===== config.mk =====
export PLATFORM = ihp-sg13g2
export DESIGN_NAME = cpu_mem_arbiter
export DESIGN_NICKNAME = d
export VERILOG_FILES = /design/src/rtl/mem_arb_pkg.sv /design/src/rtl/mem_arb_pick.sv /design/src/rtl/cpu_mem_arbiter.sv
export SDC_FILE = /design/constraint.sdc
export NUM_CORES = 1
export LEC_CHECK = 0
export BUFFER_PORTS_ARGS = -buffer_cell sg13g2_buf_4
export CELL_PAD_IN_SITES_DETAIL_PLACEMENT = 1
export CELL_PAD_IN_SITES_GLOBAL_PLACEMENT = 2
export CORE_UTILIZATION = 10
export DETAILED_ROUTE_END_ITERATION = 8
export GPL_TIMING_DRIVEN = 0
export PLACE_DENSITY = 0.89
export SKIP_LAST_GASP = 1
export SYNTH_ARGS = -nofsm -noshare
export SYNTH_HDL_FRONTEND = slang
export SYNTH_HIERARCHICAL = 1
export SYNTH_SLANG_ARGS = --single-unit

===== constraint.sdc =====
create_clock -name clk -period 0.9 [get_ports clk]
set_input_delay 0.045 -clock clk [delete_from_list [all_inputs] [get_ports clk]]
set_output_delay 0.045 -clock clk [all_outputs]
set_load 0.02 [all_outputs]

===== src/rtl/mem_arb_pkg.sv =====
// Shared types and constants for the CPU instruction/data memory arbiter.
// Imported by the pick sub-module and the arbiter top.
package mem_arb_pkg;

    typedef enum logic { IDLE, WAIT } arb_state_e;
    typedef enum logic { OWN_INST, OWN_DATA } owner_e;

    localparam logic [1:0] SZ_BYTE = 2'd0;
    localparam logic [1:0] SZ_HALF = 2'd1;
    localparam logic [1:0] SZ_WORD = 2'd2;

endpackage


===== src/rtl/mem_arb_pick.sv =====
// Two-way pick between instruction and data requesters.
// On a conflict the master that did not win last time is chosen.
module mem_arb_pick
    import mem_arb_pkg::*;
(
    input  logic   inst_req,
    input  logic   data_req,
    input  owner_e last_grant,
    output logic   grant_data
);

    assign grant_data = data_req & (~inst_req | (last_grant == OWN_INST));

endmodule


===== src/rtl/cpu_mem_arbiter.sv =====
// Muxes CPU instruction and data request ports onto one shared memory port,
// with a single outstanding transaction and alternating grants on conflict.
module cpu_mem_arbiter
    import mem_arb_pkg::*;
#(
    parameter int ADDR_W = 32,
    parameter int DATA_W = 32
) (
    input  logic                clk,
    input  logic                rst,

    input  logic                inst_req,
    input  logic [ADDR_W-1:0]   inst_addr,
    output logic                inst_addr_ok,
    output logic                inst_data_ok,
    output logic [DATA_W-1:0]   inst_rdata,

    input  logic                data_req,
    input  logic                data_wr,
    input  logic [1:0]          data_size,
    input  logic [DATA_W/8-1:0] data_wstrb,
    input  logic [ADDR_W-1:0]   data_addr,
    input  logic [DATA_W-1:0]   data_wdata,
    output logic                data_addr_ok,
    output logic                data_data_ok,
    output logic [DATA_W-1:0]   data_rdata,

    output logic                mem_req,
    output logic                mem_wr,
    output logic [1:0]          mem_size,
    output logic [DATA_W/8-1:0] mem_wstrb,
    output logic [ADDR_W-1:0]   mem_addr,
    output logic [DATA_W-1:0]   mem_wdata,
    input  logic                mem_addr_ok,
    input  logic                mem_data_ok,
    input  logic [DATA_W-1:0]   mem_rdata
);

    arb_state_e state, state_nxt;
    owner_e     owner, owner_nxt;
    owner_e     last_grant, last_grant_nxt;
    logic       grant_data;
    logic       accept;
    logic       resp;

    mem_arb_pick u_pick (
        .inst_req   (inst_req),
        .data_req   (data_req),
        .last_grant (last_grant),
        .grant_data (grant_data)
    );

    // Request mux: only the winner is presented, and only while IDLE.
    always_comb begin
        mem_req   = 1'b0;
        mem_wr    = 1'b0;
        mem_size  = '0;
        mem_wstrb = '0;
        mem_addr  = '0;
        mem_wdata = '0;
        if (state == IDLE) begin
            if (grant_data) begin
                mem_req   = 1'b1;
                mem_wr    = data_wr;
                mem_size  = data_size;
                mem_wstrb = data_wstrb;
                mem_addr  = data_addr;
                mem_wdata = data_wdata;
            end else if (inst_req) begin
                mem_req   = 1'b1;
                mem_size  = SZ_WORD;
                mem_addr  = inst_addr;
            end
        end
        if (rst) mem_req = 1'b0;
    end

    assign accept       = mem_req & mem_addr_ok;
    assign inst_addr_ok = accept & ~grant_data;
    assign data_addr_ok = accept &  grant_data;

    // A response only counts while a transaction is outstanding.
    assign resp         = ~rst & (state == WAIT) & mem_data_ok;
    assign inst_data_ok = resp & (owner == OWN_INST);
    assign data_data_ok = resp & (owner == OWN_DATA);
    assign inst_rdata   = mem_rdata;
    assign data_rdata   = mem_rdata;

    always_comb begin
        state_nxt      = state;
        owner_nxt      = owner;
        last_grant_nxt = last_grant;
        case (state)
            IDLE: if (accept) begin
                state_nxt      = WAIT;
                owner_nxt      = grant_data ? OWN_DATA : OWN_INST;
                last_grant_nxt = grant_data ? OWN_DATA : OWN_INST;
            end
            WAIT: if (mem_data_ok) state_nxt = IDLE;
            default: state_nxt = IDLE;
        endcase
    end

    always_ff @(posedge clk) begin
        if (rst) begin
            state      <= IDLE;
            owner      <= OWN_INST;
            last_grant <= OWN_INST;
        end else begin
            state      <= state_nxt;
            owner      <= owner_nxt;
            last_grant <= last_grant_nxt;
        end
    end

endmodule


===== ihp-sg13g2_excerpts/config.mk =====
# From ihp-sg13g2/config.mk (excerpt)
# A value set with ?= is a default, which the design's own settings replace.
export DONT_USE_CELLS += \
sg13g2_lgcp_1 \
sg13g2_sighold \
sg13g2_slgcp_1 \
sg13g2_dfrbp_2
export MIN_ROUTING_LAYER    ?= Metal2
export MAX_ROUTING_LAYER    ?= Metal5

===== ihp-sg13g2_excerpts/tech.lef =====
# From ihp-sg13g2/lef/sg13g2_tech.lef (excerpt)
LAYER Metal2
  TYPE ROUTING ;
  DIRECTION VERTICAL ;
  PITCH 0.48 ;
  WIDTH 0.20 ;
END Metal2
LAYER Metal3
  TYPE ROUTING ;
  DIRECTION HORIZONTAL ;
  PITCH 0.42 ;
  WIDTH 0.20 ;
END Metal3
LAYER Metal4
  TYPE ROUTING ;
  DIRECTION VERTICAL ;
  PITCH 0.48 ;
  WIDTH 0.20 ;
END Metal4
LAYER Metal5
  TYPE ROUTING ;
  DIRECTION HORIZONTAL ;
  PITCH 0.42 ;
  WIDTH 0.20 ;
END Metal5
# From ihp-sg13g2/lef/sg13g2_stdcell.lef (excerpt)
SITE CoreSite
  CLASS CORE ;
  SIZE 0.48 BY 3.78 ;
END CoreSite

===== ihp-sg13g2_excerpts/setRC.tcl =====
# From ihp-sg13g2/setRC.tcl (excerpt)
# Resistance in kohm and capacitance in pF, per um of wire. Final timing uses extracted values instead.
set_layer_rc -layer Metal2 -resistance 2.53519E-03 -capacitance 1.69121E-04
set_layer_rc -layer Metal3 -resistance 1.54329E-03 -capacitance 1.82832E-04
set_layer_rc -layer Metal4 -resistance 6.31424E-04 -capacitance 1.66454E-04
set_layer_rc -layer Metal5 -resistance 6.84051E-04 -capacitance 8.57431E-05
set_wire_rc -signal -resistance 2.07259E-03 -capacitance 1.73072E-04
set_wire_rc -clock -resistance 2.48603E-03 -capacitance 1.44812E-04

===== ihp-sg13g2_excerpts/cells.lib =====
/* An excerpt, not the whole library; the values are those that the flow read. It holds, for a
   selection of cell families, the type with the most total area after synthesis of the first run.
   It also covers part of the worst setup path after synthesis of the first run. Some of that path's
   arcs have their delay table, with only the index points near the path's slews and loads. Where
   several tables fit an arc's edges, the slowest sets its delay; tables that set no delay on this
   path are left out. Other cells, attributes and tables are omitted. */
/* ihp-sg13g2/lib/sg13g2_stdcell_typ_1p20V_25C.lib */
library (sg13g2_stdcell_typ_1p20V_25C) {
  delay_model : table_lookup;
  capacitive_load_unit (1,pf);
  leakage_power_unit : "1pW";
  time_unit : "1ns";
  voltage_unit : "1V";
  input_threshold_pct_fall : 50;
  input_threshold_pct_rise : 50;
  nom_temperature : 25;
  nom_voltage : 1.2;
  output_threshold_pct_fall : 50;
  output_threshold_pct_rise : 50;
  slew_lower_threshold_pct_fall : 20;
  slew_lower_threshold_pct_rise : 20;
  slew_upper_threshold_pct_fall : 80;
  slew_upper_threshold_pct_rise : 80;
  operating_conditions (sg13g2_stdcell_typ_1p20V_25C) {
    process : 1;
    temperature : 25;
    voltage : 1.2;
  }
  lu_table_template (TIMING_DELAY_7x7ds1) {
    variable_1 : input_net_transition;
    variable_2 : total_output_net_capacitance;
  }
  cell (sg13g2_a21oi_2) {
    area : 14.5152;
    pin (Y) {
      direction : "output";
      function : "!((A1*A2)+B1)";
      timing () {
        related_pin : "A2";
        timing_sense : negative_unate;
        timing_type : combinational;
        cell_fall (TIMING_DELAY_7x7ds1) {
          index_1 ("0.0186, 0.0966");
          index_2 ("0.001, 0.0468, 0.078");
          values ( \
            "0.0407251, 0.137925, 0.202065", \
            "0.0687005, 0.175312, 0.239961" \
          );
        }
      }
    }
    pin (A1) {
      direction : "input";
      capacitance : 0.00581304;
    }
    pin (A2) {
      direction : "input";
      capacitance : 0.00608028;
    }
    pin (B1) {
      direction : "input";
      capacitance : 0.00564011;
    }
  }
  cell (sg13g2_a22oi_1) {
    area : 10.8486;
    cell_leakage_power : 138.865;
    pin (Y) {
      direction : "output";
      function : "!((A1*A2)+(B1*B2))";
      timing () {
        related_pin : "B2";
        timing_sense : negative_unate;
        timing_type : combinational;
        when : "(A1 * !A2)";
        cell_fall (TIMING_DELAY_7x7ds1) {
          index_1 ("0.0186, 0.0966, 0.174");
          index_2 ("0.001, 0.0234, 0.039");
          values ( \
            "0.0346027, 0.128508, 0.192537", \
            "0.0598503, 0.170419, 0.23514", \
            "0.0741788, 0.206527, 0.275347" \
          );
        }
      }
    }
    pin (A1) {
      direction : "input";
      capacitance : 0.00310361;
    }
    pin (A2) {
      direction : "input";
      capacitance : 0.00309569;
    }
    pin (B1) {
      direction : "input";
      capacitance : 0.00303787;
    }
    pin (B2) {
      direction : "input";
      capacitance : 0.00301539;
    }
  }
  cell (sg13g2_and2_1) {
    area : 9.072;
    cell_leakage_power : 137.61;
    pin (X) {
      direction : "output";
      function : "(A*B)";
    }
    pin (A) {
      direction : "input";
      capacitance : 0.00254256;
    }
    pin (B) {
      direction : "input";
      capacitance : 0.00253612;
    }
  }
  cell (sg13g2_buf_1) {
    area : 7.2576;
    cell_leakage_power : 110.317;
    pin (X) {
      direction : "output";
      function : "A";
    }
    pin (A) {
      direction : "input";
      capacitance : 0.00226339;
    }
  }
  cell (sg13g2_buf_16) {
    area : 45.36;
    pin (X) {
      direction : "output";
      function : "A";
      timing () {
        related_pin : "A";
        timing_sense : positive_unate;
        timing_type : combinational;
        cell_rise (TIMING_DELAY_7x7ds1) {
          index_1 ("0.0186, 0.0966");
          index_2 ("0.001, 0.3744");
          values ( \
            "0.0559696, 0.129942", \
            "0.09361, 0.168776" \
          );
        }
        cell_fall (TIMING_DELAY_7x7ds1) {
          index_1 ("0.0186, 0.0966, 0.174");
          index_2 ("0.001, 0.3744");
          values ( \
            "0.0631229, 0.12956", \
            "0.100157, 0.167888", \
            "0.124746, 0.194519" \
          );
        }
      }
    }
    pin (A) {
      direction : "input";
      capacitance : 0.0170499;
    }
  }
  cell (sg13g2_buf_8) {
    area : 23.5872;
    pin (X) {
      direction : "output";
      function : "A";
      timing () {
        related_pin : "A";
        timing_sense : positive_unate;
        timing_type : combinational;
        cell_rise (TIMING_DELAY_7x7ds1) {
          index_1 ("0.0186, 0.0966");
          index_2 ("0.001, 0.1872");
          values ( \
            "0.0558704, 0.128711", \
            "0.0936785, 0.167695" \
          );
        }
      }
    }
    pin (A) {
      direction : "input";
      capacitance : 0.00856578;
    }
  }
  cell (sg13g2_dfrbpq_1) {
    area : 48.9888;
    pin (Q) {
      direction : "output";
      function : "IQ";
      timing () {
        related_pin : "CLK";
        timing_sense : non_unate;
        timing_type : rising_edge;
        cell_rise (TIMING_DELAY_7x7ds1) {
          index_1 ("0.0186, 0.0966");
          index_2 ("0.001, 0.0234, 0.039");
          values ( \
            "0.156312, 0.221556, 0.264872", \
            "0.193883, 0.259702, 0.303134" \
          );
        }
      }
    }
    pin (CLK) {
      direction : "input";
      capacitance : 0.00276968;
    }
    pin (D) {
      direction : "input";
      capacitance : 0.00141962;
    }
    pin (RESET_B) {
      direction : "input";
      capacitance : 0.00508666;
    }
    ff (IQ,IQN) {
      clear : "RESET_B'";
      clocked_on : "CLK";
      next_state : "D";
    }
  }
  cell (sg13g2_nor2_1) {
    area : 7.2576;
    pin (Y) {
      direction : "output";
      function : "!(A+B)";
      timing () {
        related_pin : "B";
        timing_sense : negative_unate;
        timing_type : combinational;
        cell_rise (TIMING_DELAY_7x7ds1) {
          index_1 ("0.0186, 0.0966");
          index_2 ("0.001, 0.0234");
          values ( \
            "0.0354437, 0.167884", \
            "0.0583183, 0.203188" \
          );
        }
      }
    }
    pin (A) {
      direction : "input";
      capacitance : 0.00304068;
    }
    pin (B) {
      direction : "input";
      capacitance : 0.00291906;
    }
  }
}

== Yosys cells after proc, flatten, opt, wreduce, memory -nomap -nowiden ==
Index checks and enable logic that the tools add are counted.

* Input bits: 141
* Flip-flop bits (word level): 2
* Logic and storage cells: 37
* Output and inout bits: 140

* Reduce and logical (&&, ||, !) cells: 1
* Muxes and demuxes: 20
* Bitwise gates (word level): 14

{| class="wikitable"
|+ Operators by type and width
! kind !! count
|-
| 32-bit two-way mux || 5
|-
| 1-bit two-way mux || 9
|-
| 1-bit bitwise AND || 8
|-
| 4-bit two-way mux || 2
|-
| 2-bit two-way mux || 3
|-
| 1-bit NOT || 5
|-
| 1-bit case mux with 2 select lines || 1
|-
| 2-bit AND reduction || 1
|-
| 1-bit OR || 1
|}

== Longest topological paths before layout ==
Gate-level depths: netlist of the first run.

* Word-level depth: 9
* Depth in mapped cells: 8
* Depth with buffers taken out: 5

== Cells and area by module ==
The synthesis of the first run kept the hierarchy.

{| class="wikitable"
|+ Modules (own cells, without submodules)
! module !! seq. area each (um^2) !! times used !! cells each !! area each (um^2)
|-
| cpu_mem_arbiter || 98.0 || 1 || 205 || 2059.9
|-
| mem_arb_pick || 0.0 || 1 || 2 || 21.8
|}

== Worst setup path before layout of the first run ==
Ideal clock, no wire load.

* Path kind: reg-to-output
* From: register last_grant
* To: output mem_addr[2]
* Required time: 855 ps
* Path buffers: 3
* Cell stages (with the launch flop): 8
* Arrival time: 807 ps
* Slack: 48 ps
* Path through: dfrbpq_1 a21oi_2 buf_16 nor2b_2 buf_8 buf_16 a22oi_1 nor2_1

* Longest elaborated chain between the ends: 5

{| class="wikitable"
|+ RTL lines
! element !! line !! source
|-
| from (decl) || cpu_mem_arbiter.sv:41 || <nowiki>owner_e last_grant, last_grant_nxt;</nowiki>
|-
| from (signal assigned) || cpu_mem_arbiter.sv:112 || <nowiki>last_grant <= last_grant_nxt;</nowiki>
|-
| 1-bit NOT || n/a ||
|-
| 1-bit OR || mem_arb_pick.sv:12 || <nowiki>assign grant_data = data_req & (~inst_req | (last_grant == OWN_INST));</nowiki>
|-
| 1-bit bitwise AND || mem_arb_pick.sv:12 ||
|-
| net grant_data || cpu_mem_arbiter.sv:42 || <nowiki>logic grant_data;</nowiki>
|-
| 32-bit two-way mux || cpu_mem_arbiter.sv:62 || <nowiki>if (grant_data) begin</nowiki>
|-
| 32-bit two-way mux || cpu_mem_arbiter.sv:61 || <nowiki>if (state == IDLE) begin</nowiki>
|-
| to (decl) || cpu_mem_arbiter.sv:32 || <nowiki>output logic [ADDR_W-1:0] mem_addr,</nowiki>
|}

The timed path passes the listed nets, and every way through them passes these cells.

== Worst setup path after layout of the first run ==
* From: register last_grant
* To: output mem_req

* Longest elaborated chain between the ends: 6

{| class="wikitable"
|+ RTL lines
! element !! line !! source
|-
| 1-bit NOT || n/a ||
|-
| 1-bit OR || mem_arb_pick.sv:12 ||
|-
| 1-bit bitwise AND || mem_arb_pick.sv:12 ||
|-
| net grant_data || cpu_mem_arbiter.sv:42 ||
|-
| 1-bit two-way mux || cpu_mem_arbiter.sv:62 ||
|-
| 1-bit two-way mux || cpu_mem_arbiter.sv:61 ||
|-
| 1-bit two-way mux || cpu_mem_arbiter.sv:75 || <nowiki>if (rst) mem_req = 1'b0;</nowiki>
|-
| to (decl) || cpu_mem_arbiter.sv:28 || <nowiki>output logic mem_req,</nowiki>
|}

The timed path passes the listed nets, and every way through them passes these cells.

== Use of the excerpt's cells after synthesis of the first run ==
{| class="wikitable"
|+ Cells by type
! cell !! count !! area of all instances (um^2)
|-
| buf_1 || 67 || 486.3
|-
| a22oi_1 || 32 || 347.2
|-
| and2_1 || 38 || 344.7
|-
| nor2_1 || 35 || 254.0
|-
| buf_16 || 4 || 181.4
|-
| buf_8 || 7 || 165.1
|-
| dfrbpq_1 || 2 || 98.0
|-
| a21oi_2 || 1 || 14.5
|-
| types not in the excerpt (12) || 21 || 190.5
|-
| all cells || 207 || 2081.7
|}

== Worst setup path after synthesis of the first run, arc by arc ==
Ideal clock, no wire load.

* Path kind: reg-to-output
* Clock arrival at the launching flip-flop: 0.0000 ns

{| class="wikitable"
|+ Arcs
! cell !! arc !! edge in and out !! input transition (ns) !! load (pF) !! arc delay (ns)
|-
| dfrbpq_1 || CLK to Q || rise to rise || 0.0000 || 0.0121 || 0.1795
|-
| a21oi_2 || A2 to Y || rise to fall || 0.0596 || 0.0194 || 0.0965
|-
| buf_16 || A to X || fall to fall || 0.0775 || 0.0492 || 0.0998
|-
| nor2b_2 || A to Y || fall to rise || 0.0270 || 0.0087 || 0.0561
|-
| buf_8 || A to X || rise to rise || 0.0550 || 0.0612 || 0.0972
|-
| buf_16 || A to X || rise to rise || 0.0448 || 0.0308 || 0.0746
|-
| a22oi_1 || B2 to Y || rise to fall || 0.0229 || 0.0028 || 0.0438
|-
| nor2_1 || B to Y || fall to rise || 0.0453 || 0.0200 || 0.1592
|}

* Arrival time: 0.8067 ns
* Required time: 0.8550 ns
* Slack: 0.0483 ns

==> impl_metrics.json, run 1 <==
{
  "drv_fanout": 0,
  "antenna_left": 0,
  "dp_hpwl_um": 14500,
  "ys_ff_latch": 2,
  "core_um2": 20100,
  "ys_warn_count": 4,
  "vias": 2222,
  "antenna_found_initial": 0,
  "p_total_w": 0.00221,
  "avgRoutedWirePerCell_um": 32.8,
  "final.setup.worst_slack_ns": -0.333,
  "tritoncts": "done",
  "grt_pass1_wl_um": 22000,
  "critical_path_class": "flip-flop to output port",
  "track_usage_pct": 6.26,
  "die_h_um": 179,
  "wirelength_um": 16200,
  "synth_top_area_share_pct": 23.4,
  "path_clk_slew_ns": 0.02,
  "gr-total-overflow": 0,
  "nets": 636,
  "cts_htree_levels": 1,
  "numCtsBuffers": 3,
  "netlist_top_cells_area": "buf_1, a22oi_1, and2_1",
  "period_share_pct": 137,
  "final_max_slew_viol_count": 0,
  "finalHoldViolations": 0,
  "layout_min_cycle_time_ns": 1.23,
  "yosysTopAreaCell": "buf_1",
  "gp_congestion": 0.623,
  "rows": 37,
  "layout-drive-gt1-share_pct": 63.1,
  "ctsHoldBuffers": 0,
  "tightestPinTransition_ns": 0.197,
  "cap_violations": 0,
  "rsz0062_at_grt": "yes",
  "synth.cells.most_frequent": "buf_1, and2_1, nor2_1",
  "clockRootBuffer": "buf_8",
  "die_x_um": 179,
  "area_delta_synth_final_pct": 237,
  "yosysSeqAreaShare_pct": 4.71,
  "dr.pass1.iters": 4,
  "whs_ns": 0.0953,
  "clock_latency_ns": 0.12,
  "synth_area_um2": 2080,
  "outcome": "finished, violations left",
  "grt_pass1_vias": 2477,
  "cts_sinks": 2,
  "n_tap_cell": 0,
  "die_area_um2": 32200,
  "dpl_cell_area_um2": 5800,
  "io_buffers": 248,
  "synth_cell_types": 20,
  "slew_headroom_pct": 92.1,
  "drt_iter0_drc": 84,
  "via_per_inst": 4.51,
  "grt_max_degree": 9,
  "remaining_drc_errors": 0,
  "yosysMostFrequentCell": "buf_1",
  "power.leakage_nw": 878,
  "p_per_area_nw_per_um2": 314,
  "num_antenna_cells": 0,
  "holdCritPathClass": "input port to flip-flop",
  "worstPathArrival_ns": 1.19,
  "violations": "setup timing",
  "ys.flop_type": "dfrbpq_1",
  "clock.fmax_mhz": 811,
  "end_kind": "output port",
  "required_ns": 0.85,
  "crit_path_start_kind": "flip-flop",
  "finClkSkew_ns": 0.000197,
  "post-route-util_pct": 34.9,
  "synth_cells": 207,
  "ios": 281,
  "ir_worst_vdd_uv": 8890,
  "start_util_pct": 10.3,
  "fin_area_um2": 7030,
  "setup_viol": 76,
  "worst-path-max-fanout": 6,
  "ctsLongestPathBuffers": 2,
  "syn_avg_cell_area_um2": 10.1,
  "r2r_slack_ns": -0.31,
  "tns_ns": -17.74
}
==> cell usage in the layout (no fill, tap or decap) <==
cell      Yosys  routed
nand2b_1      2       2
nand2_2       0       2
and2_2        0       6
buf_2         2       4
buf_4         0     206
buf_8         7      60
nor2_1       35      26
nand2_1       3       1
and2_1       38      32
inv_1         1       1
nor3_1        3       1
buf_1        67      80
nor2b_1       1       1
inv_2         1       1
tiehi         1       2
a21oi_1       3       2
nor3_2        0       2
nor2_2        0       9
nor4_2        0       1
buf_16        4      15
a21oi_2       1       2
nor2b_2       2       2
a22oi_1      32      32
a21o_1        1       1
dfrbpq_1      2       1
dfrbpq_2      0       1
==> report_power, final <==
group | switching (W) | internal (W)
clock network | 0.0000545 | 0.000243
registers | 0.00000353 | 0.000129
logic | 0.000678 | 0.00110
total | 0.000736 | 0.00147
==> state kept, by name, indices dropped and copies added, names as in the netlist <==
register	flops
last_grant	1
state	1
==> layout make-up <==
cell class,count,area [µm²]
plain buffers,79,900
clock buffers,3,70.8
fillers,1478,13100
inverters,2,12.7
multi-input cells,122,1200
flip-flops and latches,2,99.8
tie cells,2,14.5
repair buffers,283,4730
==> path summary, 6_finish.rpt <==
kind | start | end | cells after the start
hold reg to reg | state$_SDFF_PP0_ | state$_SDFF_PP0_ | 3
setup / recovery | last_grant$_SDFFE_PP0P_ | mem_req | 11
hold / removal | rst | state$_SDFF_PP0_ | 2
setup reg to reg | last_grant$_SDFFE_PP0P_ | state$_SDFF_PP0_ | 12
==> critical path, cell delays in order, from the launching register on <==
cell,delay (ns)
dfrbpq_2,0.18
a21oi_2,0.12
buf_16,0.11
buf_16,0.07
buf_1,0.08
buf_8,0.08
buf_8,0.06
buf_8,0.06
buf_8,0.06
nor2_2,0.03
nor3_2,0.09
buf_4,0.12
==> routing by layer <==
metal | wire (µm) | global-route usage (%)
Metal5 | 0 | 0
Metal4 | 98 | 0
Metal3 | 7470 | 9.82
Metal2 | 8610 | 15.8
==> timing repair <==
| action | CTS | global route |
|---|---|---|
| resized for setup | 94 | 31 |
| setup buffers | 13 | 7 |
| pin swaps | 49 | 15 |
| setup endpoints to repair | 78 | 77 |
==> logic make-up after synthesis <==
| kind of cell | share of synthesized area, % |
|---|---|
| simple gates | 34.2 |
| buf+inv | 41.5 |
| compound gates | 19.3 |
| flops | 4.71 |
| other cells | 0.349 |
==> through the flow <==
step,cells,setup slack (ns)
3_5_place_dp,471,-0.599
6_report,493,-0.333
2_1_floorplan,208,0.0483
4_1_cts,487,-0.298
3_3_place_gp,456,-0.142
5_1_grt,493,-0.412
Note: power is estimated with default switching activity, not from simulation.
==> run 2: changes to the inputs <==
--- a/config.mk
+++ b/config.mk
@@ -5,13 +5,14 @@
 export SDC_FILE = /design/constraint.sdc
 export NUM_CORES = 1
 export LEC_CHECK = 0
+export ABC_AREA = 1
 export BUFFER_PORTS_ARGS = -buffer_cell sg13g2_buf_4
 export CELL_PAD_IN_SITES_DETAIL_PLACEMENT = 1
 export CELL_PAD_IN_SITES_GLOBAL_PLACEMENT = 2
 export CORE_UTILIZATION = 10
 export DETAILED_ROUTE_END_ITERATION = 8
 export GPL_TIMING_DRIVEN = 0
-export PLACE_DENSITY = 0.89
+export PLACE_DENSITY = 0.95
 export SKIP_LAST_GASP = 1
 export SYNTH_ARGS = -nofsm -noshare
 export SYNTH_HDL_FRONTEND = slang
==> impl_metrics.json, run 2 <==
{
  "finalHoldViolations": 0,
  "core_um2": 18900,
  "critical_path_class": "flip-flop to output port",
  "crit_chain": "a21oi_2 -> nand2_2 -> buf_8 -> inv_8 -> buf_8 -> buf_16 -> nand2_2 -> o21ai_1 -> buf_4",
  "synth_cell_types": 18,
  "route.metal4.wl_um": 50,
  "setup_viol": 76,
  "wirelength_um": 16200,
  "cap_violations": 0,
  "crit_path_start_kind": "flip-flop",
  "syn_avg_cell_area_um2": 8.19,
  "n_tap_cell": 0,
  "violations": "setup timing",
  "synth.cells.most_frequent": "buf_1, inv_1, nor2b_1",
  "via_per_inst": 4.33,
  "cts_sinks": 2,
  "seq_area_um2": 99.8,
  "biggestRegsByFlops": "last_grant (1), state (1)",
  "dr.pass1.iters": 4,
  "ctsLongestPathBuffers": 2,
  "cts_htree_levels": 1,
  "die_area_um2": 30600,
  "finClkSkew_ns": 0.0000966,
  "clock.fmax_mhz": 925,
  "crit_family": "buffers and inverters",
  "drt_iter0_drc": 92,
  "wl_metal3_um": 5940,
  "tightestPinTransition_ns": 0.155,
  "worst-path-max-fanout": 8,
  "ys.flop_type": "dfrbpq_1",
  "post-route-util_pct": 36.9,
  "layout_min_cycle_time_ns": 1.08,
  "antenna_found_initial": 0,
  "layout-drive-gt1-share_pct": 66.1,
  "drv_fanout": 0,
  "required_ns": 0.85,
  "path_buf_inv": 5,
  "gr-total-overflow": 0,
  "yosysTopAreaCell": "buf_1",
  "final.setup.worst_slack_ns": -0.182,
  "clockRootBuffer": "buf_8",
  "path_clk_slew_ns": 0.02,
  "synth_top_area_share_pct": 24.1,
  "rows": 36,
  "tritoncts": "done",
  "vias": 2259,
  "ys_ff_latch": 2,
  "num_antenna_cells": 0,
  "grt_max_degree": 9,
  "end_kind": "output port",
  "power.leakage_nw": 795,
  "holdCritPathClass": "input port to flip-flop",
  "yosysSeqAreaShare_pct": 5.00,
  "antenna_left": 0,
  "gp_congestion": 0.597,
  "synth_area_um2": 1960,
  "io_buffers": 248,
  "cp_slowest_cell": "dfrbpq_2",
  "area_delta_synth_final_pct": 257,
  "ios": 281,
  "final_max_slew_viol_count": 0,
  "layout_commonest_cell": "buf_4",
  "tns_ns": -10.57,
  "numCtsBuffers": 3,
  "period_share_pct": 120,
  "remaining_drc_errors": 0,
  "n_fill_cell": 1412,
  "start_util_pct": 10.3,
  "slew_headroom_pct": 93.8,
  "dp_hpwl_um": 14400,
  "avgRoutedWirePerCell_um": 31.0,
  "synth_cells": 239,
  "rsz0062_at_grt": "yes",
  "nets": 665,
  "multi_input_area_um2": 1230,
  "die_x_um": 175,
  "die_h_um": 175,
  "netlist_top_cells_area": "buf_1, nor2b_1, o21ai_1",
  "wl_metal2_um": 10200,
  "clock_latency_ns": 0.12,
  "grt_pass1_wl_um": 22300,
  "worstPathArrival_ns": 1.04,
  "yosysMostFrequentCell": "buf_1",
  "layout_common_cells": "buf_4, buf_1, buf_8",
  "cp_slowest_stage_delay_ns": 0.18,
  "ys_warn_count": 4,
  "p_per_area_nw_per_um2": 323,
  "track_usage_pct": 6.76,
  "outcome": "finished, violations left",
  "ir_worst_vdd_uv": 4180,
  "grt_pass1_vias": 2462
}
[run 2: cell types whose count changed after synthesis, sizes merged, moves of 3 or more]
cell / change
inv: +40
and2: -38
nand2: +35
nor2b: +35
a22oi: -32
nor2: -32
o21ai: +32
buf: -5
nand3: +3
nor3: -3
[run 2: per-stage QoR]
stage	setup slack (ns)	power, W	cell area [µm²]	hold slack [ns]	std cells
after floorplan	0.0935	0.000661	1970	0.148	240
after global placement	-0.148	0.00146	5560	0.222	488
after detailed placement	-0.410	0.00151	5640	0.223	498
after CTS	-0.185	0.00220	6760	0.161	515
after global routing	-0.260	0.00237	6990	0.187	522
final	-0.182	0.00226	6990	0.178	522
[run 2: what timing repair did]
action / 4_1_cts / 5_1_grt
pin swaps: 7 / 3
setup buffers: 14 / 8
hold buffers: 0 / 0
endpoints found under the setup margin: 76 / 76
hold endpoints to repair: 0 / 0
gates resized for setup: 126 / 29
[run 2: worst reg2reg max path, stage by stage, from the launching register on]
cell and delay (ns):
dfrbpq_2 0.18, a21oi_2 0.10, nand2_2 0.12, buf_2 0.11
nand2_1 0.06, nand3_1 0.10, buf_1 0.10, nand2_1 0.04
nand2_1 0.05
[run 2: cell type report]
class	instances	area share [%]
Buffer	75	11.1
Clock buffer	3	1.01
Inverter	42	3.56
Multi-Input combinational cell	119	17.6
Sequential cell	2	1.43
Tie cell	2	0.208
Timing Repair Buffer	279	65.1
[run 2: cells by family (layout without fill, tap and decap cells)]
logic type / after synthesis / in the layout / share of synthesized area (%)
and+or+nand+nor: 85 / 85 / 36.1
other: 1 / 2 / 0.371
DFF: 2 / 2 / 5.00
AOI/OAI and AO/OA: 34 / 34 / 16.0
buffers and inverters: 117 / 399 / 42.5
[run 2: layer usage]
| layer | vias to the layer above | track usage, % | share of wire [%] |
|---|---|---|---|
| Metal1 | 1213 | - | - |
| Metal2 | 1032 | 19.0 | 63 |
| Metal3 | 14 | 9.22 | 37 |
| Metal4 | 0 | 0 | 0.31 |
| Metal5 | - | 0 | 0 |
[run 2: worst paths after layout]
check	startpoint	to	slack, ns	cells after the start
setup / recovery	last_grant$_SDFFE_PP0P_	mem_addr[17]	-0.18	9
hold / removal	mem_data_ok	state$_SDFF_PP0_	0.18	4
setup reg to reg	last_grant$_SDFFE_PP0P_	last_grant$_SDFFE_PP0P_	-0.09	8
hold reg to reg	state$_SDFF_PP0_	state$_SDFF_PP0_	0.35	2
[run 2: where the power goes]
part	total, W	internal, W	switching (W)
logic	0.00183	0.00111	0.000720
registers	0.000134	0.000130	0.00000407
clock network	0.000296	0.000243	0.0000524
==> run 3: changes to the inputs <==
--- a/config.mk
+++ b/config.mk
@@ -11,7 +11,6 @@
 export CELL_PAD_IN_SITES_GLOBAL_PLACEMENT = 2
 export CORE_UTILIZATION = 10
 export DETAILED_ROUTE_END_ITERATION = 8
-export GPL_TIMING_DRIVEN = 0
 export PLACE_DENSITY = 0.95
 export SKIP_LAST_GASP = 1
 export SYNTH_ARGS = -nofsm -noshare
==> impl_metrics.json, run 3 (synthesis results as in run 2) <==
{
  "core_um2": 18900,
  "r2r_slack_ns": -0.11,
  "dp.cells": 372,
  "layout_min_cycle_time_ns": 1.03,
  "wirelength_um": 12000,
  "stdcell_count": 391,
  "cap_violations": 0,
  "cp.depth": 8,
  "final_max_slew_viol_count": 0,
  "crit_path_start_kind": "flip-flop",
  "path_clk_slew_ns": 0.02,
  "num_antenna_cells": 0,
  "antenna_found_initial": 0,
  "path_buf_inv": 5,
  "clockRootBuffer": "buf_8",
  "ctsLongestPathBuffers": 2,
  "die_x_um": 175,
  "tns_ns": -6.51,
  "gp_congestion": 0.550,
  "area_delta_synth_final_pct": 184,
  "track_usage_pct": 4.98,
  "drv_fanout": 0,
  "die_area_um2": 30600,
  "period_share_pct": 114,
  "ir_worst_vdd_uv": 3460,
  "layout-drive-gt1-share_pct": 68.5,
  "antenna_left": 0,
  "rows": 36,
  "holdCritPathClass": "input port to output port",
  "dpl_cell_area_um2": 4340,
  "violations": "setup timing",
  "ctsHoldBuffers": 0,
  "clock_latency_ns": 0.12,
  "required_ns": 0.85,
  "crit_family": "buffers and inverters",
  "cts_sinks": 2,
  "grt_max_degree": 9,
  "via_per_inst": 4.51,
  "grt_pass1_vias": 1950,
  "critical_path_class": "flip-flop to output port",
  "io_buffers": 184,
  "finClkSkew_ns": 0.000222,
  "layout_commonest_cell": "buf_4",
  "worstRegToRegCells": 8,
  "ios": 281,
  "layout_common_cells": "buf_4, buf_8, inv_1",
  "end_kind": "output port",
  "crit_chain": "a21oi_2 -> inv_1 -> nand3_1 -> buf_4 -> buf_16 -> buf_16 -> o21ai_1 -> buf_4",
  "vias": 1765,
  "p_per_area_nw_per_um2": 342,
  "cp_slowest_stage_delay_ns": 0.18,
  "p_total_w": 0.00190,
  "r2r_start": "last_grant$_SDFFE_PP0P_",
  "biggestRegsByFlops": "last_grant (1), state (1)",
  "endpoint": "mem_addr[17]",
  "drt_iter0_drc": 48,
  "startpoint": "last_grant$_SDFFE_PP0P_",
  "numCtsBuffers": 3,
  "outcome": "finished, violations left",
  "slew_headroom_pct": 94.1,
  "clock.fmax_mhz": 974,
  "n_tap_cell": 0,
  "grt_pass1_wl_um": 16500,
  "finalHoldViolations": 0,
  "cts_htree_levels": 1,
  "power.leakage_nw": 880,
  "avgRoutedWirePerCell_um": 30.8,
  "tritoncts": "done",
  "fin_area_um2": 5570,
  "nets": 534,
  "tightestPinTransition_ns": 0.148,
  "worstPathArrival_ns": 0.98,
  "setup_viol": 73,
  "die_h_um": 175,
  "gr-total-overflow": 0,
  "dr.pass1.iters": 4,
  "rsz0062_at_grt": "yes",
  "cp_slowest_cell": "dfrbpq_2",
  "final.setup.worst_slack_ns": -0.126,
  "dp_hpwl_um": 10500,
  "timing.rr.end": "last_grant$_SDFFE_PP0P_",
  "remaining_drc_errors": 0,
  "start_util_pct": 10.3,
  "worst-path-max-fanout": 4
}
==> run 3: worst min path at each step <==
stage	startpoint	endpoint	slack, ns	depth (start not counted)
floorplan	rst	mem_req	0.15	1
global placement	mem_rdata[2]	data_rdata[2]	0.09	0
detailed placement	mem_rdata[2]	data_rdata[2]	0.09	0
CTS	mem_rdata[2]	data_rdata[2]	0.09	0
global route	mem_rdata[5]	data_rdata[5]	0.09	0
finish	mem_rdata[16]	inst_rdata[16]	0.09	0
==> run 3: final cells by class <==
cell class / instances / area [µm²]
fill: 1408 / 13400
inverter: 42 / 243
clock buffer: 3 / 70.8
sequential: 2 / 99.8
multi-input combinational: 119 / 1190
timing repair buffer: 223 / 3950
tie: 2 / 14.5
==> run 3: timing repair <==
action | in CTS | in global routing
resized for setup | 91 | 39
setup buffers | 19 | 3
pin swaps | 9 | 10
setup endpoints to repair | 70 | 76
==> run 3: metal layers <==
layer | routed length [µm] | global-route usage [%] | vias up
Metal5 | 0 | 0 | -
Metal4 | 31 | 0 | 0
Metal3 | 4770 | 7.37 | 8
Metal2 | 7230 | 13.2 | 808
Metal1 | - | - | 949
==> run 3: stage by stage <==
stage          hold slack [ns]  utilization, %  setup slack, ns
2_1_floorplan            0.148               -           0.0935
3_3_place_gp            0.0901            22.9          -0.0445
3_5_place_dp            0.0901            22.9          -0.0867
4_1_cts                 0.0901            27.9           -0.147
5_1_grt                 0.0902            29.4           -0.200
6_report                0.0900            29.4           -0.126
==> run 3: report_power, final <==
| group | switching [W] | total, W | internal [W] |
|---|---|---|---|
| clock | 0.0000493 | 0.000293 | 0.000243 |
| combinational | 0.000548 | 0.00148 | 0.000928 |
| sequential | 0.00000336 | 0.000133 | 0.000130 |
==> run 3: worst reg2reg max path: stages (launching register included) <==
cell      delay, ns
dfrbpq_2       0.18
a21oi_2        0.10
nand2_2        0.12
buf_1          0.10
nand2_2        0.05
nand4_1        0.13
buf_1          0.10
buf_1          0.07
nand2_2        0.04
